**src/rtl/regfile_param.sv**
```systemverilog
// rtl/regfile_param.sv - parametrised 2R/1W register file with byte enables, bypass and clear engine
//
// Two combinational read ports and one synchronous byte-enabled write port.
// After reset, and on clr_req, a clear engine walks every entry and writes
// zero. While it runs, writes are refused and reads return zero.

module regfile_param #(
  parameter int DATA_W   = 32,
  parameter int ADDR_W   = 5,
  parameter bit ZERO_REG = 1'b1,
  parameter bit BYPASS   = 1'b1
) (
  input  logic                clk,
  input  logic                rst,
  input  logic                wr_en,
  input  logic [ADDR_W-1:0]   wr_addr,
  input  logic [DATA_W-1:0]   wr_data,
  input  logic [DATA_W/8-1:0] wr_be,
  input  logic [ADDR_W-1:0]   rd_addr1,
  output logic [DATA_W-1:0]   rd_data1,
  input  logic [ADDR_W-1:0]   rd_addr2,
  output logic [DATA_W-1:0]   rd_data2,
  input  logic                clr_req,
  output logic                busy,
  output logic                wr_drop
);

  localparam int DEPTH  = 2 ** ADDR_W;
  localparam int NBYTES = DATA_W / 8;

  typedef enum logic {
    CLEAR,
    IDLE
  } state_t;

  state_t            state;
  state_t            state_nx;
  logic [ADDR_W-1:0] clr_ptr;
  logic [ADDR_W-1:0] clr_ptr_nx;
  logic [DATA_W-1:0] mem [DEPTH];
  logic [DATA_W-1:0] be_mask;
  logic              wr_zero;
  logic              wr_ok;

  // Byte-wise merge: new bytes where the mask is set, old bytes elsewhere.
  function automatic logic [DATA_W-1:0] merge(
    input logic [DATA_W-1:0] old_val,
    input logic [DATA_W-1:0] new_val,
    input logic [DATA_W-1:0] mask
  );
    return (old_val & ~mask) | (new_val & mask);
  endfunction

  assign busy    = (state == CLEAR);
  assign wr_zero = ZERO_REG && (wr_addr == '0);
  // A write that actually lands in the array (and may be forwarded).
  assign wr_ok   = wr_en && !busy && !wr_zero;

  // Expand byte enables into a bit mask.
  always_comb begin
    be_mask = '0;
    for (int k = 0; k < NBYTES; k++) begin
      be_mask[8*k +: 8] = {8{wr_be[k]}};
    end
  end

  // Clear-engine state register; reset restarts the clear from entry 0.
  always_ff @(posedge clk or negedge rst) begin
    if (!rst) begin
      state   <= CLEAR;
      clr_ptr <= '0;
    end else begin
      state   <= state_nx;
      clr_ptr <= clr_ptr_nx;
    end
  end

  // Next-state logic: walk all entries once, then idle until clr_req.
  always_comb begin
    state_nx   = state;
    clr_ptr_nx = clr_ptr;
    case (state)
      CLEAR: begin
        clr_ptr_nx = clr_ptr + ADDR_W'(1);
        if (clr_ptr == ADDR_W'(DEPTH - 1)) begin
          state_nx = IDLE;
        end
      end
      IDLE: begin
        if (clr_req) begin
          state_nx   = CLEAR;
          clr_ptr_nx = '0;
        end
      end
      default: begin
        state_nx   = CLEAR;
        clr_ptr_nx = '0;
      end
    endcase
  end

  // One-cycle pulse flagging a write refused because the clear was running.
  always_ff @(posedge clk or negedge rst) begin
    if (!rst) begin
      wr_drop <= 1'b0;
    end else begin
      wr_drop <= wr_en && busy;
    end
  end

  // Array update: clear engine has priority; during reset busy is high, so
  // no user write can land and the engine only rewrites entry 0 with zero.
  always_ff @(posedge clk) begin
    if (busy) begin
      mem[clr_ptr] <= '0;
    end else if (wr_ok) begin
      mem[wr_addr] <= merge(mem[wr_addr], wr_data, be_mask);
    end
  end

  // Read port 1: optional forwarding of the write in flight, zero when busy
  // or addressing the hardwired-zero entry.
  always_comb begin
    rd_data1 = mem[rd_addr1];
    if (BYPASS && wr_ok && (wr_addr == rd_addr1)) begin
      rd_data1 = merge(mem[rd_addr1], wr_data, be_mask);
    end
    if (busy || (ZERO_REG && (rd_addr1 == '0))) begin
      rd_data1 = '0;
    end
  end

  // Read port 2: same rules as port 1.
  always_comb begin
    rd_data2 = mem[rd_addr2];
    if (BYPASS && wr_ok && (wr_addr == rd_addr2)) begin
      rd_data2 = merge(mem[rd_addr2], wr_data, be_mask);
    end
    if (busy || (ZERO_REG && (rd_addr2 == '0))) begin
      rd_data2 = '0;
    end
  end

endmodule

```
**config.mk**
```make
export PLATFORM = ihp-sg13g2
export DESIGN_NAME = regfile_param
export DESIGN_NICKNAME = d
export VERILOG_FILES = /design/src/rtl/regfile_param.sv
export SDC_FILE = /design/constraint.sdc
export NUM_CORES = 2
export LEC_CHECK = 0
export BUFFER_PORTS_ARGS = -buffer_cell sg13g2_buf_4
export CORE_UTILIZATION = 55
export CTS_BUF_LIST = sg13g2_buf_4 sg13g2_buf_8
export CTS_CLUSTER_SIZE = 7
export DETAILED_ROUTE_END_ITERATION = 16
export GPL_TIMING_DRIVEN = 0
export MAX_ROUTING_LAYER = Metal4
export PLACE_DENSITY = 0.73
export REMOVE_ABC_BUFFERS = 1
export SLEW_MARGIN = 20
export SYNTH_ARGS = -nofsm -noshare
export SYNTH_HDL_FRONTEND = slang
export SYNTH_SLANG_ARGS = --single-unit
export TNS_END_PERCENT = 50
```
**constraint.sdc**
```tcl
create_clock -name clk -period 2.9 [get_ports clk]
set_input_delay 0.29 -clock clk [delete_from_list [all_inputs] [get_ports clk]]
set_output_delay 0.29 -clock clk [all_outputs]
set_load 0.02 [all_outputs]
```
# ---- Yosys cells after proc, flatten, opt, wreduce, memory -nomap -nowiden
# Memories as Yosys holds them, arrays and structs flattened.
# Cells that the tools add are included.
dict set report op_classes {
  n_reduce_logical 12
  n_bitwise 9
  mux 16
  eq_ne 4
  n_addsub 1
}
# operator n
set op_table {}
lappend op_table {{$mux 32} 5}
lappend op_table {{$and 32x32->32} 4}
lappend op_table {{$or 32x32->32} 3}
lappend op_table {{$not 32->32} 1}
lappend op_table {{$reduce_or 32->1} 1}
lappend op_table {{$logic_not 5->1} 3}
lappend op_table {{$eq 5x5->1} 2}
lappend op_table {{$mux 5} 2}
lappend op_table {{$pmux 5 s2} 1}
lappend op_table {{$mux 1} 7}
lappend op_table {{$add 5x1->5 const B} 1}
lappend op_table {{$eq 5x5->1 const B} 1}
lappend op_table {{$logic_and 1x1->1} 5}
lappend op_table {{$logic_or 1x1->1} 2}
lappend op_table {{$ne 2x2->1 const B} 1}
lappend op_table {{$pmux 1 s2} 1}
lappend op_table {{$logic_not 1->1} 1}
lappend op_table {{$not 1->1} 1}
dict set report word_totals {
  ram_bits 1024
  in_bits 55
  register_bits 7
  memories 1
}
# memory depth width read_ports rd_clocked_by_memory_dff wr line
set mem_list {}
lappend mem_list {mem 32 32 3 0 1 40} ;# logic [DATA_W-1:0] mem [DEPTH];

# ---- Longest topological paths before layout
dict set report logic_depth {
  depth_word 8
  depth_mapped 13
  depth_no_buf 6
}

# ---- Least setup slack after synthesis
# No wires, ideal clock.
dict set report synth_timing {
  kind {input-to-output}
  startpoint {in rd_addr2[0]}
  endpoint {out rd_data2[16]}
  n_path_buf 4
  t_arrival_ns 1.522
  stages 8
  required_ns 2.610
  setup_slack_ns 1.088
  cell_sequence {buf_4 > buf_4 > buf_4 > buf_2 > mux4_1 > a22oi_1 > nand4_1 > mux2_1}
}
dict set report synth_between {
  elab_chain_cells 5
  word_cells_on_any_way 9
}
# element line
set synth_rtl {}
lappend synth_rtl {{start, declared} 21} ;# input logic [ADDR_W-1:0] rd_addr2,
lappend synth_rtl {{$mem_v2 32x32} -}
lappend synth_rtl {{$and 32x32->32} 51} ;# return (old_val & ~mask) | (new_val & mask);
lappend synth_rtl {{$or 32x32->32} 51}
lappend synth_rtl {{$mux 32} 136} ;# if (BYPASS && wr_ok && (wr_addr == rd_addr2)) begin
lappend synth_rtl {{$mux 32 *} 139} ;# if (busy || (ZERO_REG && (rd_addr2 == '0))) begin
lappend synth_rtl {{end, declared} 22} ;# output logic [DATA_W-1:0] rd_data2,
# Mark *: on every way between the ends. The rest lies on a longest branch, timed or not.

# ---- Worst setup path after layout
dict set report layout_timing {
  startpoint {in wr_addr[3]}
  endpoint {mem mem[31][0]}
}
dict set report layout_between {
  elab_chain_cells 8
  word_cells_on_any_way 13
}
# element line
set layout_rtl {}
lappend layout_rtl {{start, declared} 16} ;# input logic [ADDR_W-1:0] wr_addr,
lappend layout_rtl {{$logic_not 5->1} 55} ;# assign wr_zero = ZERO_REG && (wr_addr == '0);
lappend layout_rtl {{$logic_not 1->1} 57} ;# assign wr_ok = wr_en && !busy && !wr_zero;
lappend layout_rtl {{$logic_and 1x1->1} 57}
lappend layout_rtl {{$mux 1} 116} ;# end else if (wr_ok) begin
lappend layout_rtl {{$mux 1} 114} ;# if (busy) begin
lappend layout_rtl {{$mux 1 (not written as such)} 117} ;# mem[wr_addr] <= merge(mem[wr_addr], wr_data, be_mask);
lappend layout_rtl {{$reduce_or 32->1 (no line)} -}
lappend layout_rtl {{$mux 32 (no line) (tied with other cells)} -}
lappend layout_rtl {{end, declared} 40}
# Parallel ways exist; a longest one is shown, timed or not.

==> impl_metrics.xml <==
<?xml version="1.0" encoding="UTF-8"?>
<metrics>
  <group name="global_routing">
    <metric name="globalRouteTotalUtil" unit="%">27.2</metric>
    <metric name="grt_start_max_net_pins" unit="">17</metric>
    <metric name="sum_of_overflow_across_all_layers_after_global_routing" unit="">0</metric>
    <metric name="grt_first_pass_wirelength" unit="mm">550</metric>
    <metric name="antenna_found_initial" unit="">0</metric>
    <metric name="grt_pass1_vias" unit="">56237</metric>
  </group>
  <group name="worst_setup_path">
    <metric name="timing.setup.critical_path_class" unit="">input pin to flip-flop</metric>
    <metric name="worst-path-max-fanout" unit="">8</metric>
    <metric name="timing.critical_path.required" unit="ps">3240</metric>
    <metric name="timing.critical_path.from_type" unit="">input pin</metric>
    <metric name="worstPathArrival" unit="ps">3360</metric>
    <metric name="cp_slowest_cell" unit="">sg13g2_buf_2</metric>
    <metric name="endpoint_kind" unit="">flip-flop</metric>
    <metric name="path_common_cell" unit="">sg13g2_buf_1</metric>
    <metric name="max_stage_delay" unit="ps">430</metric>
    <metric name="cp_cell_sequence" unit="">buf_4 -&gt; buf_1 -&gt; buf_1 -&gt; buf_1 -&gt; buf_2 -&gt; nor2b_1 -&gt; buf_2 -&gt; o21ai_1 -&gt; nor4_1 -&gt; or4_1 -&gt; a22oi_1 -&gt; buf_1 -&gt; buf_1 -&gt; o21ai_1</metric>
  </group>
  <group name="cells_and_area">
    <metric name="layout_commonest_cell" unit="">sg13g2_nand2_1</metric>
    <metric name="antenna-diode-count" unit="">0</metric>
    <metric name="syn_to_final_growth" unit="%">9.40</metric>
    <metric name="num-nets-final" unit="">7741</metric>
    <metric name="final_layout_size_suffix_gt1_share" unit="%">8.90</metric>
    <metric name="layout.core_utilization" unit="%">60.6</metric>
    <metric name="most_used_cells_in_the_layout_excluding_fill_and_tap_cells" unit="">1040 x sg13g2_nand2_1, 1030 x sg13g2_dfrbpq_1, 1024 x sg13g2_tiehi</metric>
  </group>
  <group name="die">
    <metric name="n_tap_cell" unit="">0</metric>
    <metric name="die_w" unit="um">506</metric>
    <metric name="rows" unit="">124</metric>
    <metric name="fp.dieH" unit="um">506</metric>
    <metric name="dieArea" unit="um2">256000</metric>
    <metric name="num_io_pins" unit="">121</metric>
    <metric name="core-area" unit="um2">220000</metric>
    <metric name="initial_utilization" unit="%">55.4</metric>
  </group>
  <group name="outcome">
    <metric name="run_status" unit="">finished with violations</metric>
    <metric name="failing_checks" unit="">fanout limit, setup timing</metric>
  </group>
  <group name="detailed_routing">
    <metric name="route.antenna.remaining_nets" unit="">0</metric>
    <metric name="detailroute.via_count" unit="">62277</metric>
    <metric name="totalWireLength" unit="mm">408</metric>
    <metric name="metal3_wirelength" unit="mm">184</metric>
    <metric name="routed_length_on_metal4" unit="mm">62.6</metric>
    <metric name="detail_route.wl_per_cell" unit="um">53.0</metric>
    <metric name="drc" unit="">0</metric>
    <metric name="top_layer" unit="">Metal4</metric>
    <metric name="detail_route.iter0.violations" unit="">8109</metric>
    <metric name="drt_pre_antenna_iters" unit="">6</metric>
    <metric name="post_route_metal2_wirelength" unit="mm">161</metric>
    <metric name="route.detailed.vias_per_inst" unit="">8.09</metric>
  </group>
  <group name="power">
    <metric name="net-switching-power" unit="uW">10800</metric>
    <metric name="combPwrFrac" unit="%">21.3</metric>
    <metric name="total_power" unit="uW">41800</metric>
    <metric name="p_clk_share" unit="%">22.8</metric>
    <metric name="total_leakage_power" unit="uW">6.23</metric>
    <metric name="seq_power_share" unit="%">55.9</metric>
    <metric name="pwr_density_cell" unit="nW/um2">313</metric>
    <metric name="irDropWorstVdd" unit="V">0.0134</metric>
    <metric name="p_int" unit="uW">31000</metric>
    <metric name="power_switching_share" unit="%">25.9</metric>
  </group>
  <group name="yosys">
    <metric name="seq_area_frac_synth" unit="%">41.4</metric>
    <metric name="netlist-cell-type-count" unit="">41</metric>
    <metric name="netlist_instances" unit="">6159</metric>
    <metric name="synth-main-ff-cell" unit="">sg13g2_dfrbpq_1</metric>
    <metric name="avgSynthCellArea" unit="um2">19.8</metric>
    <metric name="cell_area_synth" unit="um2">122000</metric>
    <metric name="ys_seq_elements" unit="">1031</metric>
    <metric name="yosys_warnings" unit="">1</metric>
  </group>
  <group name="place">
    <metric name="hpwl" unit="mm">310</metric>
    <metric name="port_buffers" unit="">120</metric>
    <metric name="post_place_setup_slack" unit="ps">-2470</metric>
    <metric name="routabilityCongestion" unit="">0.609</metric>
  </group>
  <group name="cts">
    <metric name="clock_latency" unit="ps">490</metric>
    <metric name="htreeDepth" unit="">5</metric>
    <metric name="cts.reportedPaths.clkPinSlew" unit="ps">30</metric>
    <metric name="cts_root_buf" unit="">sg13g2_buf_8</metric>
    <metric name="max-clock-path-buffers" unit="">4</metric>
    <metric name="cts_made_buffers" unit="">197</metric>
    <metric name="clk_sink_count" unit="">1031</metric>
    <metric name="tritoncts" unit="">done</metric>
  </group>
  <group name="timing">
    <metric name="timing.clock.skew" unit="ps">20.4</metric>
    <metric name="timing.final.setup_violations" unit="">141</metric>
    <metric name="timing_hold_violations_final" unit="">0</metric>
    <metric name="tightest_slew" unit="ps">852</metric>
    <metric name="setup_total_negative_slack" unit="ps">-6660</metric>
    <metric name="final.hold.worst_slack" unit="ps">134</metric>
    <metric name="final_max_slew_viol_count" unit="">0</metric>
    <metric name="post-route-worst-setup-slack" unit="ps">-119</metric>
    <metric name="finalWorstPathRequiredPeriod" unit="ps">3020</metric>
    <metric name="max-slew-margin-rel" unit="%">66.0</metric>
    <metric name="drv_fanout" unit="">1</metric>
    <metric name="final.period_utilization" unit="%">104</metric>
    <metric name="max_freq" unit="GHz">0.331</metric>
  </group>
  <group name="hold_path">
    <metric name="worst_hold_path_type" unit="">input pin to flip-flop</metric>
  </group>
  <group name="run">
    <metric name="cap_violations" unit="">0</metric>
  </group>
</metrics>
through the flow:
| stage | instances | area [um2] |
|---|---|---|
| CTS | 7694 | 133000 |
| finish | 7697 | 134000 |
| detailed placement | 7441 | 127000 |
| global placement | 6530 | 120000 |
| global route | 7697 | 134000 |
| floorplan | 6410 | 118000 |
path summary, 6_finish.rpt:
check	start	cells after the start	slack, ps	endpoint
max in group asynchronous	rst	2	2450	wr_drop
hold / removal	wr_data[2]	3	130	mem[10][2]
min in group asynchronous	rst	2	420	clr_ptr[4]
setup / recovery	wr_addr[3]	14	-120	mem[31][0]
hold reg to reg	mem[0][16]	1	300	mem[0][16]
setup reg to reg	state	13	-40	mem[18][16]
metal layers:
| metal | up-vias | global-route usage (%) |
|---|---|---|
| Metal1 | 26122 | - |
| Metal2 | 30307 | 44.3 |
| Metal3 | 5848 | 32.0 |
| Metal4 | 0 | 4.19 |
| Metal5 | - | - |
cell families (layout without fill, tap and decap cells):
kind of cell           Yosys count  in the layout  share of synthesized area [%]
AND/OR/NAND/NOR               1764           1764                           11.6
AO/OA/AOI/OAI                 1513           1513                           12.1
flip-flops                    1031           1031                           41.4
multiplexers                  1015           1015                           25.2
buffers and inverters          821           1336                           9.45
XOR/XNOR                        14             14                          0.167
other                            1           1024                        0.00595
timing repair:
item | CTS | global route
gates resized for setup | 303 | 76
pin swaps | 28 | 13
hold buffers | 2 | 1
gates cloned | 0 | 0
setup buffers | 63 | 9
endpoints found under the hold margin | 8 | 5
endpoints found under the setup margin | 1075 | 425
flip-flops by register name, summed over array words and instances (netlist names):
register,cells
mem,1024
clr_ptr,5
state,1
wr_drop,1
layout make-up:
| type | instances | area (um2) |
|---|---|---|
| Tie cell | 1024 | 7430 |
| Fill cell | 10839 | 87000 |
| Sequential cell | 1031 | 50500 |
| Clock buffer | 209 | 4930 |
| Inverter | 49 | 287 |
| Multi-Input combinational cell | 4306 | 60200 |
| Clock inverter | 1 | 10.9 |
| Timing Repair Buffer | 1077 | 10200 |
critical path: cells and delay by family:
| family | cells | cell delay (ps) |
|---|---|---|
| compound gates | 3 | 370 |
| buf+inv | 8 | 1890 |
| simple gates | 3 | 780 |
synthesized netlist by cell type (3+ instances only):
| master | number | area [um2] |
|---|---|---|
| sg13g2_or2_1 | 20 | 181 |
| sg13g2_o21ai_1 | 1013 | 9190 |
| sg13g2_nand2_1 | 1048 | 7610 |
| sg13g2_nand2_2 | 8 | 87.1 |
| sg13g2_and3_1 | 14 | 178 |
| sg13g2_nor2_2 | 9 | 98.0 |
| sg13g2_nand3b_1 | 6 | 76.2 |
| sg13g2_buf_1 | 112 | 813 |
| sg13g2_buf_16 | 16 | 726 |
| sg13g2_nor3_2 | 5 | 81.6 |
| sg13g2_inv_1 | 41 | 223 |
| sg13g2_a21oi_1 | 127 | 1150 |
| sg13g2_nand4_1 | 64 | 697 |
| sg13g2_nor4_1 | 10 | 109 |
| sg13g2_nor4_2 | 7 | 152 |
| sg13g2_mux4_1 | 619 | 23600 |
| sg13g2_nand2b_1 | 137 | 1240 |
| sg13g2_nor2_1 | 187 | 1360 |
| sg13g2_xor2_1 | 4 | 58.1 |
| sg13g2_a22oi_1 | 244 | 2650 |
| sg13g2_buf_8 | 179 | 4220 |
| sg13g2_or4_1 | 9 | 131 |
| sg13g2_and4_1 | 3 | 43.5 |
| sg13g2_a221oi_1 | 95 | 1380 |
| sg13g2_nor2b_1 | 90 | 816 |
| sg13g2_nor2b_2 | 3 | 38.1 |
| sg13g2_nand3_1 | 73 | 662 |
| sg13g2_dfrbpq_1 | 1031 | 50500 |
| sg13g2_mux2_1 | 396 | 7190 |
| sg13g2_and2_1 | 41 | 372 |
| sg13g2_a21oi_2 | 7 | 102 |
| sg13g2_buf_2 | 232 | 2100 |
| sg13g2_and3_2 | 3 | 38.1 |
| sg13g2_inv_2 | 7 | 50.8 |
| sg13g2_nor3_1 | 26 | 236 |
| sg13g2_buf_4 | 233 | 3380 |
| sg13g2_a21o_1 | 27 | 343 |
| sg13g2_xnor2_1 | 10 | 145 |
power by group through the flow:
| stage | Sequential [uW] | Combinational, uW | Clock (uW) |
|---|---|---|---|
| final | 23400 | 8880 | 9520 |
| after detailed placement | 23500 | 8200 | 0 |
| after CTS | 23300 | 8410 | 9270 |
| after floorplan | 23000 | 4620 | 0 |
| after global placement | 23400 | 7940 | 0 |
| after global routing | 23500 | 9150 | 9820 |
(Power assumes the default switching activity.)
